The PDK used here is IHP SG13G2 with a modified .lib file: the timing, capacitance and power values were changed, while the .lef, .gds and wire RC files are unchanged. All results below are for the modified .lib, and differ from what the original PDK gives.

===== config.mk =====
export PLATFORM = ihp-sg13g2
export DESIGN_NAME = fifo_rd_ctrl
export DESIGN_NICKNAME = d
export VERILOG_FILES = /design/src/rtl/fifo_pkg.sv /design/src/rtl/bin2gray.sv /design/src/rtl/gray2bin.sv /design/src/rtl/sync_2ff.sv /design/src/rtl/fifo_rd_ctrl.sv
export SDC_FILE = /design/constraint.sdc
export NUM_CORES = 1
export LEC_CHECK = 0
export ABC_CLOCK_PERIOD_IN_PS = 1600
export BUFFER_PORTS_ARGS = -buffer_cell sg13g2_buf_2
export CAP_MARGIN = 20
export CORE_MARGIN = 20
export CORE_UTILIZATION = 57
export CTS_BUF_LIST = sg13g2_buf_2
export DETAILED_ROUTE_END_ITERATION = 8
export LIB_FILES = /design/modified/sg13g2_stdcell_typ_1p20V_25C.lib
export PLACE_DENSITY = 0.82
export SYNTH_ARGS = -nofsm -noshare
export SYNTH_HDL_FRONTEND = slang
export SYNTH_SLANG_ARGS = --single-unit

===== constraint.sdc =====
create_clock -name rclk -period 1.6 [get_ports rclk]
set_input_delay 0.16 -clock rclk [delete_from_list [all_inputs] [get_ports rclk]]
set_output_delay 0.16 -clock rclk [all_outputs]
set_load 0.03 [all_outputs]

===== src/rtl/fifo_pkg.sv =====
// Shared constants and pointer type for the asynchronous FIFO read-side logic.
package fifo_pkg;
  localparam int ADDR_W_DEF      = 4;
  localparam int SYNC_STAGES_DEF = 2;
  localparam int AE_THRESH_DEF   = 1;

  typedef logic [ADDR_W_DEF:0] ptr_t;
endpackage


===== src/rtl/bin2gray.sv =====
// Binary to reflected-Gray converter, purely combinational.
module bin2gray #(
  parameter int WIDTH = 5
) (
  input  logic [WIDTH-1:0] bin,
  output logic [WIDTH-1:0] gray
);
  assign gray = bin ^ (bin >> 1);
endmodule


===== src/rtl/gray2bin.sv =====
// Reflected-Gray to binary converter: each binary bit is the XOR of all Gray bits at or above it.
module gray2bin #(
  parameter int WIDTH = 5
) (
  input  logic [WIDTH-1:0] gray,
  output logic [WIDTH-1:0] bin
);
  always_comb begin
    bin = '0;
    for (int i = 0; i < WIDTH; i++) begin
      bin[i] = ^(gray >> i);
    end
  end
endmodule


===== src/rtl/sync_2ff.sv =====
// Multi-flop synchronizer chain for a Gray-coded bus; no logic between stages.
module sync_2ff #(
  parameter int WIDTH  = 5,
  parameter int STAGES = 2
) (
  input  logic             clk,
  input  logic             rst_n,
  input  logic [WIDTH-1:0] d,
  output logic [WIDTH-1:0] q
);
  logic [WIDTH-1:0] stage [STAGES];

  always_ff @(posedge clk or negedge rst_n) begin
    if (!rst_n) begin
      for (int i = 0; i < STAGES; i++) stage[i] <= '0;
    end else begin
      stage[0] <= d;
      for (int i = 1; i < STAGES; i++) stage[i] <= stage[i-1];
    end
  end

  assign q = stage[STAGES-1];
endmodule


===== src/rtl/fifo_rd_ctrl.sv =====
// Read-domain controller of an async FIFO: read pointer, Gray export, and
// registered empty / almost-empty / occupancy flags from the synchronized write pointer.
module fifo_rd_ctrl
  import fifo_pkg::*;
#(
  parameter int ADDR_W      = ADDR_W_DEF,
  parameter int SYNC_STAGES = SYNC_STAGES_DEF,
  parameter int AE_THRESH   = AE_THRESH_DEF
) (
  input  logic              rclk,
  input  logic              rrst_n,
  input  logic              rinc,
  input  logic [ADDR_W:0]   wptr_gray,
  output logic [ADDR_W-1:0] raddr,
  output logic [ADDR_W:0]   rptr_gray,
  output logic              rempty,
  output logic              ralmost_empty,
  output logic [ADDR_W:0]   rcount,
  output logic              rd_underflow
);
  localparam int PTR_W = ADDR_W + 1;
  localparam logic [PTR_W-1:0] AE_LIM = AE_THRESH[PTR_W-1:0];

  logic [PTR_W-1:0] rbin;
  logic [PTR_W-1:0] rbin_next;
  logic [PTR_W-1:0] rgray_next;
  logic [PTR_W-1:0] wq_gray;
  logic [PTR_W-1:0] wq_bin;
  logic [PTR_W-1:0] rcount_next;
  logic             accept;

  sync_2ff #(.WIDTH(PTR_W), .STAGES(SYNC_STAGES)) u_wptr_sync (
    .clk   (rclk),
    .rst_n (rrst_n),
    .d     (wptr_gray),
    .q     (wq_gray)
  );

  // Handshake: rinc is a request, ~rempty is the grant; a read is taken
  // only on a cycle where both are high, otherwise it is flagged as underflow.
  assign accept      = rinc & ~rempty;
  assign rbin_next   = rbin + {{ADDR_W{1'b0}}, accept};
  assign rcount_next = wq_bin - rbin_next;

  bin2gray #(.WIDTH(PTR_W)) u_rbin2gray (
    .bin  (rbin_next),
    .gray (rgray_next)
  );

  gray2bin #(.WIDTH(PTR_W)) u_wq2bin (
    .gray (wq_gray),
    .bin  (wq_bin)
  );

  // Flags use the post-read pointer so the last read asserts empty on its own edge.
  always_ff @(posedge rclk or negedge rrst_n) begin
    if (!rrst_n) begin
      rbin          <= '0;
      rptr_gray     <= '0;
      rempty        <= 1'b1;
      ralmost_empty <= 1'b1;
      rcount        <= '0;
      rd_underflow  <= 1'b0;
    end else begin
      rbin          <= rbin_next;
      rptr_gray     <= rgray_next;
      rempty        <= (rgray_next == wq_gray);
      ralmost_empty <= (rcount_next <= AE_LIM);
      rcount        <= rcount_next;
      rd_underflow  <= rinc & rempty;
    end
  end

  assign raddr = rbin[ADDR_W-1:0];
endmodule


===== ihp-sg13g2_excerpts/config.mk =====
# Some lines of ihp-sg13g2/config.mk
# The design's config.mk overrides what is set with ?=.
export DONT_USE_CELLS += \
sg13g2_lgcp_1 \
sg13g2_sighold \
sg13g2_slgcp_1 \
sg13g2_dfrbp_2
export CORE_MARGIN ?= 17.5
export PLACE_DENSITY ?= 0.65
export MIN_ROUTING_LAYER    ?= Metal2
export MAX_ROUTING_LAYER    ?= Metal5

===== ihp-sg13g2_excerpts/tech.lef =====
# Some lines of ihp-sg13g2/lef/sg13g2_tech.lef
LAYER Metal1
  TYPE ROUTING ;
  DIRECTION HORIZONTAL ;
  PITCH 0.42 ;
  WIDTH 0.16 ;
END Metal1
LAYER Metal2
  TYPE ROUTING ;
  DIRECTION VERTICAL ;
  PITCH 0.48 ;
  WIDTH 0.20 ;
END Metal2
LAYER Metal3
  TYPE ROUTING ;
  DIRECTION HORIZONTAL ;
  PITCH 0.42 ;
  WIDTH 0.20 ;
END Metal3
LAYER Metal4
  TYPE ROUTING ;
  DIRECTION VERTICAL ;
  PITCH 0.48 ;
  WIDTH 0.20 ;
END Metal4
LAYER Metal5
  TYPE ROUTING ;
  DIRECTION HORIZONTAL ;
  PITCH 0.42 ;
  WIDTH 0.20 ;
END Metal5
# Some lines of ihp-sg13g2/lef/sg13g2_stdcell.lef
SITE CoreSite
  CLASS CORE ;
  SIZE 0.48 BY 3.78 ;
END CoreSite

===== ihp-sg13g2_excerpts/setRC.tcl =====
# Some lines of ihp-sg13g2/setRC.tcl
# kohm/um and pF/um, for estimates until the routed wires are extracted.
set_layer_rc -layer Metal2 -resistance 2.53519E-03 -capacitance 1.69121E-04
set_layer_rc -layer Metal3 -resistance 1.54329E-03 -capacitance 1.82832E-04
set_layer_rc -layer Metal4 -resistance 6.31424E-04 -capacitance 1.66454E-04
set_layer_rc -layer Metal5 -resistance 6.84051E-04 -capacitance 8.57431E-05
set_wire_rc -signal -resistance 2.07259E-03 -capacitance 1.73072E-04
set_wire_rc -clock -resistance 2.48603E-03 -capacitance 1.44812E-04

===== ihp-sg13g2_excerpts/modified/cells.lib =====
/* Modified .lib (not the original IHP SG13G2 values) */
/* An excerpt, not the whole library; the values are the modified ones that the flow read. It holds,
   for a selection of cell families, the type with the most total area after synthesis (run 1). It
   also covers part of the worst setup path after synthesis (run 1). Delay tables are given for some
   arcs of that path, cut to the rows and columns near its slews and loads. The other tables are
   samples, cut to their first index points. Other cells, attributes and tables are omitted. */
/* /design/modified/sg13g2_stdcell_typ_1p20V_25C.lib (modified) */
library (sg13g2_stdcell_typ_1p20V_25C) {
  delay_model : table_lookup;
  capacitive_load_unit (1,pf);
  leakage_power_unit : "1pW";
  time_unit : "1ns";
  voltage_unit : "1V";
  nom_voltage : 1.2;
  power_lut_template (POWER_7x7ds1) {
    variable_1 : input_transition_time;
    variable_2 : total_output_net_capacitance;
  }
  lu_table_template (TIMING_DELAY_7x7ds1) {
    variable_1 : input_net_transition;
    variable_2 : total_output_net_capacitance;
  }
  power_lut_template (passive_POWER_7x1ds1) {
    variable_1 : input_transition_time;
  }
  cell (sg13g2_a21oi_1) {
    area : 9.072;
    cell_leakage_power : 176.295;
    pin (Y) {
      direction : "output";
      function : "!((A1*A2)+B1)";
      timing () {
        related_pin : "A1";
        timing_sense : negative_unate;
        timing_type : combinational;
        cell_rise (TIMING_DELAY_7x7ds1) {
          index_1 ("0.0186, 0.0966, 0.174");
          index_2 ("0.001, 0.0234");
          values ( \
            "0.0342444, 0.130453", \
            "0.0530329, 0.154148", \
            "0.0633177, 0.17407" \
          );
        }
      }
    }
    pin (A1) {
      direction : "input";
      capacitance : 0.00352629;
    }
    pin (A2) {
      direction : "input";
      capacitance : 0.0035679;
    }
    pin (B1) {
      direction : "input";
      capacitance : 0.0033676;
    }
  }
  cell (sg13g2_and4_2) {
    area : 16.3296;
    cell_leakage_power : 292.18;
    pin (X) {
      direction : "output";
      function : "(A*B*C*D)";
      timing () {
        related_pin : "A";
        timing_sense : positive_unate;
        timing_type : combinational;
        cell_rise (TIMING_DELAY_7x7ds1) {
          index_1 ("0.0186, 0.0966");
          index_2 ("0.001, 0.0468");
          values ( \
            "0.136579, 0.232106", \
            "0.167257, 0.262993" \
          );
        }
      }
    }
    pin (A) {
      direction : "input";
      capacitance : 0.0023262;
    }
    pin (B) {
      direction : "input";
      capacitance : 0.00244273;
    }
    pin (C) {
      direction : "input";
      capacitance : 0.00244058;
    }
    pin (D) {
      direction : "input";
      capacitance : 0.00244716;
    }
  }
  cell (sg13g2_buf_8) {
    area : 23.5872;
    cell_leakage_power : 1115.23;
    pin (X) {
      direction : "output";
      function : "A";
      timing () {
        related_pin : "A";
        timing_sense : positive_unate;
        timing_type : combinational;
        cell_rise (TIMING_DELAY_7x7ds1) {
          index_1 ("0.0966, 0.174");
          index_2 ("0.001, 0.1872");
          values ( \
            "0.130213, 0.233096", \
            "0.164404, 0.270016" \
          );
        }
      }
      internal_power () {
        related_pin : "A";
        rise_power (POWER_7x7ds1) {
          index_1 ("0.0186, 0.0966");
          index_2 ("0.001, 0.1872");
          values ( \
            "0.0343226, 0.038248", \
            "0.0336465, 0.0363627" \
          );
        }
      }
    }
    pin (A) {
      direction : "input";
      capacitance : 0.0087371;
    }
  }
  cell (sg13g2_dfrbpq_1) {
    area : 48.9888;
    cell_leakage_power : 1184.4;
    pin (Q) {
      direction : "output";
      function : "IQ";
      timing () {
        related_pin : "CLK";
        timing_sense : non_unate;
        timing_type : rising_edge;
        cell_rise (TIMING_DELAY_7x7ds1) {
          index_1 ("0.0186, 0.0966, 0.174");
          index_2 ("0.001, 0.0234, 0.039");
          values ( \
            "0.139118, 0.197185, 0.235736", \
            "0.172556, 0.231135, 0.269789", \
            "0.195401, 0.253873, 0.292517" \
          );
        }
      }
    }
    pin (CLK) {
      direction : "input";
      capacitance : 0.00238192;
      internal_power () {
        rise_power (passive_POWER_7x1ds1) {
          index_1 ("0.0186, 0.0966");
          values ( \
            "0.0112677, 0.0108737" \
          );
        }
      }
    }
    pin (D) {
      direction : "input";
      capacitance : 0.00122087;
    }
    pin (RESET_B) {
      direction : "input";
      capacitance : 0.00437453;
    }
    ff (IQ,IQN) {
      clear : "RESET_B'";
      clocked_on : "CLK";
      next_state : "D";
    }
  }
  cell (sg13g2_inv_2) {
    area : 7.2576;
    cell_leakage_power : 200.27;
    pin (Y) {
      direction : "output";
      function : "!(A)";
      timing () {
        related_pin : "A";
        timing_sense : negative_unate;
        timing_type : combinational;
        cell_fall (TIMING_DELAY_7x7ds1) {
          index_1 ("0.174, 0.3294");
          index_2 ("0.001, 0.0468");
          values ( \
            "0.0541324, 0.190499", \
            "0.0679553, 0.254364" \
          );
        }
      }
    }
    pin (A) {
      direction : "input";
      capacitance : 0.00590188;
    }
  }
  cell (sg13g2_nand2_1) {
    area : 7.2576;
    cell_leakage_power : 150.304;
    pin (Y) {
      direction : "output";
      function : "!(A*B)";
    }
    pin (A) {
      direction : "input";
      capacitance : 0.00352083;
    }
    pin (B) {
      direction : "input";
      capacitance : 0.00363331;
    }
  }
  cell (sg13g2_nand3b_1) {
    area : 12.7008;
    pin (Y) {
      direction : "output";
      function : "!(!A_N*B*C)";
      timing () {
        related_pin : "B";
        timing_sense : negative_unate;
        timing_type : combinational;
        cell_rise (TIMING_DELAY_7x7ds1) {
          index_1 ("0.0186, 0.0966, 0.174");
          index_2 ("0.001, 0.0234");
          values ( \
            "0.0256752, 0.0820558", \
            "0.0501927, 0.120218", \
            "0.0636134, 0.150933" \
          );
        }
      }
    }
    pin (A_N) {
      direction : "input";
      capacitance : 0.00271152;
    }
    pin (B) {
      direction : "input";
      capacitance : 0.00362717;
    }
    pin (C) {
      direction : "input";
      capacitance : 0.0036476;
    }
  }
  cell (sg13g2_nor2_1) {
    area : 7.2576;
    cell_leakage_power : 125.214;
    pin (Y) {
      direction : "output";
      function : "!(A+B)";
    }
    pin (A) {
      direction : "input";
      capacitance : 0.00301027;
    }
    pin (B) {
      direction : "input";
      capacitance : 0.00288987;
    }
  }
  cell (sg13g2_nor4_2) {
    area : 21.7728;
    pin (Y) {
      direction : "output";
      function : "!(A+B+C+D)";
      timing () {
        related_pin : "C";
        timing_sense : negative_unate;
        timing_type : combinational;
        cell_rise (TIMING_DELAY_7x7ds1) {
          index_1 ("0.0186, 0.0966, 0.174");
          index_2 ("0.001, 0.0468");
          values ( \
            "0.109788, 0.439807", \
            "0.138198, 0.471155", \
            "0.157296, 0.5003" \
          );
        }
      }
    }
    pin (A) {
      direction : "input";
      capacitance : 0.00570129;
    }
    pin (B) {
      direction : "input";
      capacitance : 0.00565999;
    }
    pin (C) {
      direction : "input";
      capacitance : 0.00561534;
    }
    pin (D) {
      direction : "input";
      capacitance : 0.00547863;
    }
  }
  cell (sg13g2_o21ai_1) {
    area : 9.072;
    cell_leakage_power : 149.435;
    pin (Y) {
      direction : "output";
      function : "!((A1+A2)*B1)";
      timing () {
        related_pin : "A2";
        timing_sense : negative_unate;
        timing_type : combinational;
        cell_fall (TIMING_DELAY_7x7ds1) {
          index_1 ("0.0186, 0.0966, 0.174");
          index_2 ("0.001, 0.0234");
          values ( \
            "0.0507259, 0.172438", \
            "0.0807096, 0.217676", \
            "0.0971, 0.254971" \
          );
        }
      }
    }
    pin (A1) {
      direction : "input";
      capacitance : 0.00411329;
    }
    pin (A2) {
      direction : "input";
      capacitance : 0.00407553;
    }
    pin (B1) {
      direction : "input";
      capacitance : 0.00391575;
    }
  }
  cell (sg13g2_or2_1) {
    area : 9.072;
    cell_leakage_power : 155.108;
    pin (X) {
      direction : "output";
      function : "(A+B)";
      timing () {
        related_pin : "A";
        timing_sense : positive_unate;
        timing_type : combinational;
        cell_rise (TIMING_DELAY_7x7ds1) {
          index_1 ("0.0186, 0.0966, 0.174");
          index_2 ("0.001, 0.0234, 0.039");
          values ( \
            "0.0563667, 0.122341, 0.165774", \
            "0.0935304, 0.160028, 0.203514", \
            "0.117497, 0.184864, 0.228309" \
          );
        }
      }
    }
    pin (A) {
      direction : "input";
      capacitance : 0.00274031;
    }
    pin (B) {
      direction : "input";
      capacitance : 0.0025498;
    }
  }
  cell (sg13g2_xnor2_1) {
    area : 14.5152;
    cell_leakage_power : 432.383;
    pin (Y) {
      direction : "output";
      function : "!(A^B)";
      timing () {
        related_pin : "B";
        timing_sense : non_unate;
        timing_type : combinational;
        cell_rise (TIMING_DELAY_7x7ds1) {
          index_1 ("0.0186, 0.0966");
          index_2 ("0.0234, 0.039");
          values ( \
            "0.138762, 0.208079", \
            "0.166492, 0.236033" \
          );
        }
      }
      internal_power () {
        related_pin : "B";
        rise_power (POWER_7x7ds1) {
          index_1 ("0.0186, 0.0966, 0.174");
          index_2 ("0.001, 0.0234");
          values ( \
            "0.00620463, 0.00617885", \
            "0.00594163, 0.00606459", \
            "0.00594598, 0.00607547" \
          );
        }
      }
    }
    pin (A) {
      direction : "input";
      capacitance : 0.00674615;
    }
    pin (B) {
      direction : "input";
      capacitance : 0.00610597;
    }
  }
}

Results with the modified .lib:
; ---- After elaboration in Yosys (flattened, before gate mapping)
; Index checks and enable logic that the tools add are counted.
; Widths: inputs -> output; s select.
[op_classes]
n_addsub = 2
n_lt_le_gt_ge = 1
n_eq_ne = 1
bitwise = 4
n_reduce_logical = 5
[op_table]
columns = op, n
row1 = $reduce_xor 5->1, 5
row2 = $add 5x1->5, 1
row3 = $eq 5x5->1, 1
row4 = $le 5x1->1 const B, 1
row5 = $sub 5x5->5, 1
row6 = $xor 5x4->5, 1
row7 = $and 1x1->1, 2
row8 = $not 1->1, 1
[word_totals]
ff_bits = 28
in_bits = 8
out_inout_bits = 17
elab_cells = 21

; ---- Depth between registers and ports, before layout
; Gate-level depths: netlist (run 1).
[logic_depth]
ltp_word = 5
ltp_mapped = 10

; ---- Cells and area by module
; A second synthesis (run 1) with hierarchy kept.
[hier_totals]
hier_cells = 131
hier_area_um2 = 2474.8
[modules_own_cells]
columns = mod, n_inst, cells_each, area_each_um2, seq_area_each_um2
row1 = fifo_rd_ctrl, 1, 104, 1798.0, 881.8
row2 = sync_2ff, 1, 15, 526.2, 489.9
row3 = gray2bin, 1, 7, 85.3, 0.0
row4 = bin2gray, 1, 5, 65.3, 0.0

; ---- Least setup slack after synthesis (run 1)
; Ideal clock, no wire load.
[synth_path]
path_kind = reg2reg
startpoint = register rbin[1]
endpoint = register ralmost_empty
setup_time_ps = 111
arrival_time_ps = 1342
setup_slack_ps = 147
path_stages_with_launch = 10
synth_period_minus_slack_ps = 1453
cell_sequence = dfrbpq_1 -> buf_8 -> and4_2 -> and3_1 -> xnor2_1 -> inv_2 -> nor4_2 -> nand3_1 -> nand3b_1 -> o21ai_1
[synth_between]
elab_chain_len = 3
[synth_lines]
columns = item, line
row1 = start: declaration, fifo_rd_ctrl.sv:24  ; logic [PTR_W-1:0] rbin;
row2 = start signal: assignment, fifo_rd_ctrl.sv:65  ; rbin <= rbin_next;
row3 = $add 5x1->5, fifo_rd_ctrl.sv:42  ; assign rbin_next = rbin + {{ADDR_W{1'b0}}, accept};
row4 = named net rbin_next[4], fifo_rd_ctrl.sv:25  ; logic [PTR_W-1:0] rbin_next;
row5 = $sub 5x5->5, fifo_rd_ctrl.sv:43  ; assign rcount_next = wq_bin - rbin_next;
row6 = $le 5x1->1, fifo_rd_ctrl.sv:68  ; ralmost_empty <= (rcount_next <= AE_LIM);
row7 = end signal: assignment, fifo_rd_ctrl.sv:68
row8 = end: declaration, fifo_rd_ctrl.sv:17  ; output logic ralmost_empty,
; The timed path passes the listed nets, and every way through them passes these cells.

; ---- Final worst setup path (run 1)
[layout_path]
startpoint = register rbin[0]
endpoint = register rcount[4]
[layout_between]
elab_chain_len = 2
[layout_lines]
columns = item, line
row1 = $add 5x1->5, fifo_rd_ctrl.sv:42
row2 = named net rbin_next[3], fifo_rd_ctrl.sv:25
row3 = $sub 5x5->5, fifo_rd_ctrl.sv:43
row4 = named net rcount_next[4], fifo_rd_ctrl.sv:29  ; logic [PTR_W-1:0] rcount_next;
row5 = end signal: assignment, fifo_rd_ctrl.sv:69  ; rcount <= rcount_next;
row6 = end: declaration, fifo_rd_ctrl.sv:18  ; output logic [ADDR_W:0] rcount,
; The timed path passes the listed nets, and every way through them passes these cells.

; ---- Use of the excerpt's cells after synthesis (run 1)
[synth_cells_by_type]
columns = lib_cell, n, area_um2
row1 = dfrbpq_1, 27, 1322.7
row2 = xnor2_1, 18, 261.3
row3 = buf_8, 5, 117.9
row4 = nand2_1, 11, 79.8
row5 = a21oi_1, 8, 72.6
row6 = nor2_1, 9, 65.3
row7 = o21ai_1, 7, 63.5
row8 = and4_2, 3, 49.0
row9 = nor4_2, 2, 43.5
row10 = nand3b_1, 2, 25.4
row11 = inv_2, 3, 21.8
row12 = or2_1, 2, 18.1
row13 = other types (15), 47, 526.0
row14 = all cells, 144, 2667.0

; ---- Worst setup path after synthesis (run 1), arc by arc
; Ideal clock, no wire load.
[synth_launch]
path_kind = reg2reg
launch_clk_at_ns = 0.0000
[synth_arcs]
columns = lib_cell, pins, edge_in_out, input_slew_ns, fanout, load_cap_pF, arc_delay_ns, t_out_ns
row1 = dfrbpq_1, CLK -> Q, rise -> rise, 0.0000, 2, 0.0389, 0.2273, 0.2273
row2 = buf_8, A -> X, rise -> rise, 0.1470, 8, 0.0337, 0.1708, 0.3981
row3 = and4_2, A -> X, rise -> rise, 0.0498, 5, 0.0158, 0.1799, 0.5780
row4 = and3_1, C -> X, rise -> rise, 0.0653, 1, 0.0061, 0.1322, 0.7102
row5 = xnor2_1, B -> Y, rise -> rise, 0.0453, 6, 0.0260, 0.1596, 0.8698
row6 = inv_2, A -> Y, rise -> fall, 0.1891, 6, 0.0218, 0.1196, 0.9894
row7 = nor4_2, C -> Y, fall -> rise, 0.0864, 1, 0.0038, 0.1547, 1.1441
row8 = nand3_1, C -> Y, rise -> fall, 0.1221, 1, 0.0035, 0.0920, 1.2361
row9 = nand3b_1, B -> Y, fall -> rise, 0.0538, 1, 0.0043, 0.0460, 1.2820
row10 = o21ai_1, A2 -> Y, rise -> fall, 0.0394, 1, 0.0012, 0.0600, 1.3420
[synth_capture]
arrival_time_ns = 1.3420
required_ns = 1.4889
setup_slack_ns = 0.1469

Results with the modified .lib:
==> impl_metrics.py, run 1 <==
metrics = {
    "hold_path": {
        "hold_class": "input port to register",
        "hold_path_end": "rd_underflow",
        "min_from": "rinc",
        "holdPathStages": 2,
    },
    "layout": {
        "stdcell_count": 184,
        "finalNetCount": 193,
        "drive_gt1_frac": 0.228,
        "syn2layout_area_growth_pct": 10.0,
        "diodes": 0,
    },
    "sta": {
        "tns_ps": 0,
        "drv_fanout": 0,
        "hold_viol_final": 0,
        "fin_skew_ps": 19.4,
        "drv_slew": 0,
        "rsz0062_at_grt": "no",
        "setup_viol": 0,
        "tightest_slew_ps": 270,
        "relSlewSlack": 0.892,
        "max_freq_ghz": 0.667,
        "finalCritPeriodShare": 0.938,
        "fin_crit_ps": 1500,
    },
    "logic_synthesis": {
        "yosysWarnings": 1,
        "yosys.area.top_type": "dfrbpq_1",
        "ys_seq_elements": 27,
        "synth_cell_type_count": 27,
        "synthesis.nets": 152,
        "synth.area.top_cells": "dfrbpq_1, xnor2_1, buf_8, nand2_1, a21oi_1",
        "synthCells": 144,
        "syn_avg_cell_area_um2": 18.5,
        "yosysSeqAreaShare": 0.496,
        "syn_area_um2": 2670,
        "yosys.area.top_type_share": 0.496,
    },
    "worst_setup_path": {
        "reg2reg_to": "rcount[4]",
        "cp_max_fo": 8,
        "path_common_cell": "and4_2",
        "regToRegSetupSlack_ps": 100,
        "setup.worst_path.class": "register to register",
        "crit_buf_inv": 1,
        "cp_cell_sequence": "and4_2 > nand2_1 > xor2_1 > inv_2 > and4_2 > nor4_2 > xnor2_1",
        "critical-path-top-delay-family": "simple AND/OR/NAND/NOR gates",
        "cp_slowest_cell": "dfrbpq_1",
        "critPathMaxStageDelay_ps": 250,
        "reg2reg_depth": 7,
        "cp-start-kind": "register",
        "cp_data_arrival_time_ps": 1680,
        "cp-end-kind": "register",
        "worstReg2RegStart": "rbin[0]",
        "cp.required_ps": 1780,
    },
    "job": {
        "drv_cap": 0,
    },
    "die": {
        "die_h_um": 108,
        "nWellTaps": 0,
        "num_io_pins": 25,
        "num_rows": 17,
        "initial_core_util": 0.609,
        "die_x_um": 108,
        "coreArea_um2": 4380,
        "die_area_um2": 11800,
    },
    "detailed_routing": {
        "via_per_inst": 5.95,
        "num_vias": 1094,
        "drc_errors": 0,
        "first_iter_violations": 55,
        "wire_per_inst_um": 21.7,
        "ant_nets": 0,
        "firstDrtPassIters": 4,
        "wl_um": 4000,
    },
    "clocking": {
        "cts_buffers": 5,
        "htreeDepth": 2,
        "clk_path_buf_depth": 2,
        "cts_tree": "done",
        "cts.sinks": 27,
        "root_buffer": "buf_2",
        "cts.clk_slew.worst_paths_ps": 110,
        "clkLatencyLatePin_ps": 290,
    },
    "global_routing": {
        "antenna_found_initial": 0,
        "globalRouteOverflowTotal": 0,
        "grt_pass1_wl_um": 6530,
        "grt_max_degree": 9,
        "grt_use_total": 0.0486,
        "grt_pass1_vias": 1099,
    },
    "placed_design": {
        "place_inst": 172,
        "io_buffers": 24,
        "dp_hpwl_um": 3120,
        "routabilityCongestion": 0.527,
    },
    "power": {
        "peakVddDrop_mv": 4.77,
        "cellLeakagePower_nw": 184,
        "power.density_nw_per_um2": 915,
    },
    "outcome": {
        "status": "finished, final reports clean",
    },
}
==> area by class of cell <==
cell class	instances	area, um2
multi-input cells	101	1110
repair buffers	44	412
clock buffers	6	54.4
fillers	213	1450
inverters	6	38.1
flip-flops and latches	27	1320
==> how the worst max path moves through the flow <==
| stage | startpoint | endpoint | slack (ps) | cells after the start |
|---|---|---|---|---|
| 2_1_floorplan | rbin[1] | ralmost_empty | 150 | 9 |
| 3_3_place_gp | rinc | ralmost_empty | 140 | 9 |
| 3_5_place_dp | rinc | ralmost_empty | 90 | 9 |
| 4_1_cts | rbin[0] | ralmost_empty | 90 | 8 |
| 5_1_grt | rbin[0] | rcount[4] | 20 | 7 |
| 6_report | rbin[0] | rcount[4] | 100 | 7 |
==> what timing repair did <==
item	in CTS	in global routing
hold endpoints to repair	5	0
setup buffers	0	1
hold buffers	5	0
endpoints found under the setup margin	0	1
gates resized for setup	0	2
==> through the flow <==
step	worst slack [ps]	util	area (um2)	hold slack, ps	power, mW
2_1_floorplan	147	-	2670	162	2.27
3_3_place_gp	142	0.636	2790	163	2.46
3_5_place_dp	91.8	0.636	2790	165	2.49
4_1_cts	93.3	0.667	2920	88.3	2.68
5_1_grt	22.9	0.670	2930	70.0	2.84
6_report	99.8	0.670	2930	112	2.68
==> sequential cells by signal, indices dropped and copies added, names as in the netlist <==
| name | flops |
|---|---|
| rd_underflow | 1 |
| rptr_gray | 4 |
| u_wptr_sync.q | 5 |
| rempty | 1 |
| u_wptr_sync.stage | 5 |
| rbin | 5 |
| rcount | 5 |
| ralmost_empty | 1 |
==> cell usage in the layout (no fill, tap or decap), drive strengths merged <==
| cell | n |
|---|---|
| o21ai | 7 |
| and4 | 3 |
| nand4 | 6 |
| xnor2 | 18 |
| dfrbpq | 27 |
| nand2 | 11 |
| or4 | 1 |
| nor2 | 9 |
| nor4 | 2 |
| a221oi | 2 |
| nor2b | 5 |
| a21oi | 8 |
| a22oi | 4 |
| nand2b | 3 |
| inv | 6 |
| and2 | 3 |
| nor3 | 1 |
| or2 | 2 |
| nand3b | 2 |
| dlygate4sd3 | 5 |
| xor2 | 5 |
| buf | 45 |
| nand3 | 6 |
| and3 | 3 |
==> worst register-to-register path, stage delays in order (launching register included) <==
cell      delay [ps]
dfrbpq_1         250
and4_2           240
nand2_1           90
xor2_1           230
inv_2            170
and4_2           150
nor4_2           180
xnor2_1           90
==> cell families after synthesis <==
logic type	count (synthesis)	synth area share
simple gates	57	0.212
flops	27	0.496
xor+xnor	23	0.125
compound gates	21	0.0782
buf+inv	16	0.0891
==> report_power, final <==
group	switching (mW)	internal [mW]	total (mW)
Sequential	0.0869	1.21	1.30
Clock	0.119	0.0689	0.188
Combinational	0.755	0.442	1.20
Total	0.961	1.72	2.68
==> cells in the mapped netlist (all sizes together) <==
cell type	number
xor2	5
and4	3
nand3	6
dfrbpq	27
or4	1
o21ai	7
nor2b	5
and3	3
nand3b	2
or2	2
nor3	1
nand4	6
a21oi	8
nand2	11
a221oi	2
nand2b	3
nor4	2
inv	6
nor2	9
buf	10
a22oi	4
and2	3
xnor2	18
==> metal layers <==
layer	up-vias	track usage	wire length, um
Metal4	0	0	99
Metal1	591	-	-
Metal2	474	0.127	2180
Metal5	-	0	0
Metal3	29	0.0741	1720
(Power assumes the default switching activity.)
==> run 2, diff against run 1 <==
Settings changed: CTS_CLUSTER_DIAMETER set to 120, PLACE_DENSITY 0.82 to 0.85.
Results with the modified .lib:
==> run 2 against run 1 <==
  * Hold slack got worse by 6.5 ps
  * Count of clock-buffer cells in the layout unchanged
  * Global-route usage increased by 0.32 points
  * Critical endpoint is now ralmost_empty
==> impl_metrics.py, run 2 (same netlist as run 1, synthesis figures left out) <==
metrics = {
    "sta": {
        "holdWs_ps": 105,
        "hold_viol_final": 0,
        "finalCritPeriodShare": 0.935,
        "setup_viol": 0,
        "tns_ps": 0,
        "rsz0062_at_grt": "no",
        "fin_crit_ps": 1500,
        "max_freq_ghz": 0.669,
        "drv_fanout": 0,
        "tightest_slew_ps": 308,
        "drv_slew": 0,
        "relSlewSlack": 0.877,
        "fin_skew_ps": 14.8,
    },
    "power": {
        "power.density_nw_per_um2": 924,
        "p_total_mw": 2.74,
        "cellLeakagePower_nw": 185,
        "peakVddDrop_mv": 8.94,
    },
    "layout": {
        "design_area_um2": 2960,
        "layout_common_cells": "buf_2, dfrbpq_1, xnor2_1",
        "diodes": 0,
        "finalNetCount": 195,
        "fill_cells": 210,
        "seq_area_um2": 1320,
        "syn2layout_area_growth_pct": 11.1,
        "final_common_cell": "buf_2",
        "drive_gt1_frac": 0.226,
        "multiInputGateArea_um2": 1110,
    },
    "detailed_routing": {
        "wire_per_inst_um": 22.5,
        "wl_um": 4190,
        "via_per_inst": 6.03,
        "num_vias": 1122,
        "first_iter_violations": 75,
        "ant_nets": 0,
        "firstDrtPassIters": 4,
        "drc_errors": 0,
    },
    "worst_setup_path": {
        "cp_slowest_cell": "dfrbpq_1",
        "reg2reg_to": "ralmost_empty",
        "cp-start-kind": "register",
        "cp_data_arrival_time_ps": 1680,
        "regToRegSetupSlack_ps": 100,
        "setup.worst_path.class": "register to register",
        "critPathMaxStageDelay_ps": 250,
        "worstReg2RegStart": "rbin[0]",
        "reg2reg_depth": 8,
        "cp_max_fo": 7,
        "cp_cell_sequence": "and4_2 > and3_1 > xnor2_1 > inv_2 > nor4_2 > nand3_1 > nand3b_1 > o21ai_1",
        "cp-end-kind": "register",
        "cp.required_ps": 1780,
    },
    "die": {
        "die_area_um2": 11800,
        "num_rows": 17,
        "die_h_um": 108,
        "initial_core_util": 0.609,
        "nWellTaps": 0,
        "num_io_pins": 25,
        "coreArea_um2": 4380,
        "die_x_um": 108,
    },
    "hold_path": {
        "hold_path_end": "rd_underflow",
        "hold_class": "input port to register",
        "min_from": "rinc",
        "holdPathStages": 2,
    },
    "global_routing": {
        "grt_pass1_wl_um": 6850,
        "grt_use_total": 0.0518,
        "grt_pass1_vias": 1114,
        "globalRouteOverflowTotal": 0,
        "grt_max_degree": 9,
        "antenna_found_initial": 0,
    },
    "placed_design": {
        "post_dp_cell_area_um2": 2790,
        "routabilityCongestion": 0.528,
        "dp_hpwl_um": 3340,
        "io_buffers": 24,
    },
    "clocking": {
        "cts.sinks": 27,
        "cts_tree": "done",
        "clkLatencyLatePin_ps": 290,
        "cts.clk_slew.worst_paths_ps": 100,
        "root_buffer": "buf_2",
        "clk_path_buf_depth": 2,
        "cts_buffers": 5,
        "htreeDepth": 2,
    },
    "outcome": {
        "status": "finished, final reports clean",
    },
    "job": {
        "drv_cap": 0,
    },
}
run 2: cell types whose count changed in the layout (fill, tap and decap cells not counted):
cell,change
buf_1,+2
buf_2,-1
buf_8,+1
run 2: worst max-delay path, delay by kind of cell (launching register included):
kind | cells | cell delay (ps)
AOI/OAI and AO/OA | 1 | 60
and+or+nand+nor | 5 | 720
DFF | 1 | 250
buffers and inverters | 1 | 160
xor gates and xnor gates | 1 | 200
run 2: worst max path at each step:
stage                          to  cells after the start     from
floorplan           ralmost_empty                      9  rbin[1]
global placement        rcount[4]                      9     rinc
detailed placement      rcount[4]                      9     rinc
CTS                     rcount[4]                      8  rbin[0]
global route        ralmost_empty                      8  rbin[0]
finish              ralmost_empty                      8  rbin[0]
run 2: through the flow:
step,setup slack [ps],cells,util
final,105,186,0.676
after global routing,0.449,186,0.676
after CTS,42.9,183,0.668
after detailed placement,50.6,172,0.637
after global placement,130,172,0.637
after floorplan,147,144,-
run 2: final cells by class:
type,count,area share
Clock buffer,6,0.0184
Timing Repair Buffer,46,0.149
Multi-Input combinational cell,101,0.374
Sequential cell,27,0.446
Inverter,6,0.0129
run 2: power breakdown:
group,internal [mW],switching [mW]
Combinational,0.465,0.787
Sequential,1.21,0.0851
Clock,0.0687,0.118
Total,1.75,0.990
run 2: per-layer routing:
metal	GRT usage	wire length [um]	vias up
Metal2	0.139	2280	492
Metal4	0	181	0
Metal3	0.0765	1730	33
Metal1	-	-	597
Metal5	0	0	-
run 2: repair_timing:
action / CTS / global route
setup buffers: 0 / 3
hold endpoints to repair: 5 / 0
resized for setup: 0 / 2
endpoints found under the setup margin: 0 / 1
hold buffers: 5 / 0
==> run 3, diff against run 2 <==
Settings changed: CELL_PAD_IN_SITES_DETAIL_PLACEMENT set to 1, CELL_PAD_IN_SITES_GLOBAL_PLACEMENT set to 2, CORE_UTILIZATION 57 to 39, SYNTH_HIERARCHICAL set to 1, TNS_END_PERCENT set to 50.
Results with the modified .lib:
==> run 3 against run 2 <==
  * Area after synthesis is 7.2% lower
  * The flow now finishes with violations (negative setup slack)
  * Critical path depth is 2 higher
  * Synthesized cell count is 9.0% lower
  * Critical endpoint is now rcount[4]
  * Sequential share of layout area is 3.6 points higher
==> impl_metrics.py, run 3 <==
metrics = {
    "detailed_routing": {
        "ant_nets": 0,
        "first_iter_violations": 42,
        "num_vias": 911,
        "wl_um": 4130,
        "via_per_inst": 5.39,
        "firstDrtPassIters": 4,
        "drc_errors": 0,
        "wire_per_inst_um": 24.5,
    },
    "placed_design": {
        "dp_hpwl_um": 3180,
        "io_buffers": 24,
        "routabilityCongestion": 0.481,
        "pre_cts_slack_ps": -54.7,
        "place_inst": 154,
    },
    "die": {
        "die_h_um": 120,
        "initial_core_util": 0.413,
        "die_x_um": 120,
        "num_io_pins": 25,
        "die_area_um2": 14300,
        "nWellTaps": 0,
        "coreArea_um2": 5990,
        "num_rows": 20,
    },
    "logic_synthesis": {
        "yosysMostFrequentCell": "dfrbpq_1",
        "synth_common_cells": "dfrbpq_1, xnor2_1, buf_1, xor2_1",
        "yosys.area.top_type": "dfrbpq_1",
        "synthFlopType": "dfrbpq_1",
        "synthesis.nets": 139,
        "syn_area_um2": 2470,
        "ys_seq_elements": 28,
        "yosys.area.top_type_share": 0.554,
        "syn_avg_cell_area_um2": 18.9,
        "synth.area.top_cells": "dfrbpq_1, xnor2_1, xor2_1, buf_1, nand2_1",
        "yosysSeqAreaShare": 0.554,
        "yosysWarnings": 6,
        "synthCells": 131,
        "synth_cell_type_count": 29,
    },
    "power": {
        "p_seq_frac": 0.493,
        "power.density_nw_per_um2": 982,
        "p_sw_frac": 0.349,
        "power_switching_mw": 0.979,
        "cellLeakagePower_nw": 327,
        "intPower_mw": 1.82,
        "p_comb_frac": 0.443,
        "p_clk_frac": 0.064,
        "peakVddDrop_mv": 7.01,
    },
    "global_routing": {
        "grt_max_degree": 9,
        "antenna_found_initial": 0,
        "grt_pass1_wl_um": 6520,
        "grt_use_total": 0.0421,
        "grt_pass1_vias": 970,
        "globalRouteOverflowTotal": 0,
    },
    "layout": {
        "drive_gt1_frac": 0.243,
        "final_util": 0.477,
        "final_common_cell": "buf_2",
        "finalNetCount": 179,
        "syn2layout_area_growth_pct": 15.4,
        "fill_cells": 399,
        "layout_common_cells": "buf_2, dfrbpq_1, buf_1",
        "diodes": 0,
        "stdcell_count": 169,
    },
    "sta": {
        "tns_ps": -23.6,
        "layout_setup_ws_ps": -23.6,
        "max_freq_ghz": 0.616,
        "tightest_slew_ps": 355,
        "relSlewSlack": 0.858,
        "rsz0062_at_grt": "yes",
        "setup_viol": 1,
        "finalCritPeriodShare": 1.01,
        "drv_fanout": 0,
        "fin_skew_ps": 12.9,
        "hold_viol_final": 0,
        "fin_crit_ps": 1620,
        "holdWs_ps": 91.0,
        "drv_slew": 0,
    },
    "worst_setup_path": {
        "worstReg2RegStart": "u_wptr_sync/q[2]",
        "regToRegSetupSlack_ps": -20,
        "critical-path-top-delay-family": "simple AND/OR/NAND/NOR gates",
        "critPathMaxStageDelay_ps": 250,
        "reg2reg_to": "rcount[4]",
        "crit_buf_inv": 1,
        "cp.required_ps": 1780,
        "cp_slowest_cell": "nor3_2",
        "cp_cell_sequence": "xor2_1 > xnor2_1 > xor2_1 > buf_1 > nor2b_1 > a21oi_1 > a221oi_1 > nor3_2 > nor3_2 > nor4_2",
        "cp-end-kind": "register",
        "reg2reg_depth": 10,
        "setup.worst_path.class": "register to register",
        "cp-start-kind": "register",
        "cp_data_arrival_time_ps": 1800,
        "cp_max_fo": 7,
    },
    "clocking": {
        "cts.clk_slew.worst_paths_ps": 100,
        "clk_path_buf_depth": 2,
        "root_buffer": "buf_2",
        "cts_tree": "done",
        "htreeDepth": 2,
        "clkLatencyLatePin_ps": 300,
        "cts.sinks": 28,
        "cts_buffers": 5,
    },
    "hold_path": {
        "hold_class": "input port to asynchronous set/reset pin",
    },
    "outcome": {
        "status": "finished, violations left",
        "violations": "negative setup slack",
    },
    "job": {
        "drv_cap": 0,
    },
}
==> run 3: timing repair <==
item | 4_1_cts | 5_1_grt
endpoints found under the hold margin | 5 | 0
hold buffers | 5 | 0
setup buffers | 2 | 3
endpoints found under the setup margin | 1 | 3
pin swaps | 2 | 8
gates resized for setup | 0 | 4
==> run 3: logic make-up after synthesis <==
| group | count (synthesis) | synth area share |
|---|---|---|
| simple gates | 45 | 0.189 |
| compound gates | 13 | 0.0528 |
| xor+xnor | 24 | 0.141 |
| flops | 28 | 0.554 |
| buf+inv | 21 | 0.0631 |
==> run 3: layer usage <==
layer | wire length, um | track usage | vias to the layer above
Metal2 | 2550 | 0.118 | 372
Metal3 | 1510 | 0.0569 | 11
Metal1 | - | - | 528
Metal4 | 70 | 0.00202 | 0
Metal5 | 0 | 0 | -
==> run 3: per-stage QoR <==
step                      cell area (um2)  power, mW
after detailed placement             2680       2.63
after floorplan                      2520       2.34
after global placement               2680       2.60
final                                2860       2.80
after global routing                 2860       2.98
after CTS                            2830       2.83
==> run 3: power by group through the flow <==
stage	clock (mW)	combinational (mW)	sequential [mW]
detailed placement	0	1.23	1.40
global route	0.221	1.37	1.40
CTS	0.193	1.26	1.38
floorplan	0	0.834	1.50
finish	0.180	1.24	1.38
global placement	0	1.20	1.40
==> run 3: cell type report <==
type | instances | area (um2) | area share
flip-flops and latches | 28 | 1380 | 0.482
multi-input cells | 82 | 965 | 0.338
repair buffers | 46 | 425 | 0.149
clock buffers | 5 | 45.4 | 0.0159
inverters | 8 | 43.5 | 0.0152
==> run 3: worst max-delay path by stage <==
stage          cells after the start        end  slack, ps              from
3_3_place_gp                       9  rcount[4]         80  u_wptr_sync/q[2]
2_1_floorplan                     11  rcount[4]       -100  u_wptr_sync/q[4]
3_5_place_dp                       9  rcount[4]        -50  u_wptr_sync/q[2]
6_report                          10  rcount[4]        -20  u_wptr_sync/q[2]
4_1_cts                            9  rcount[4]        0.6  u_wptr_sync/q[2]
5_1_grt                           10  rcount[4]       -170  u_wptr_sync/q[4]
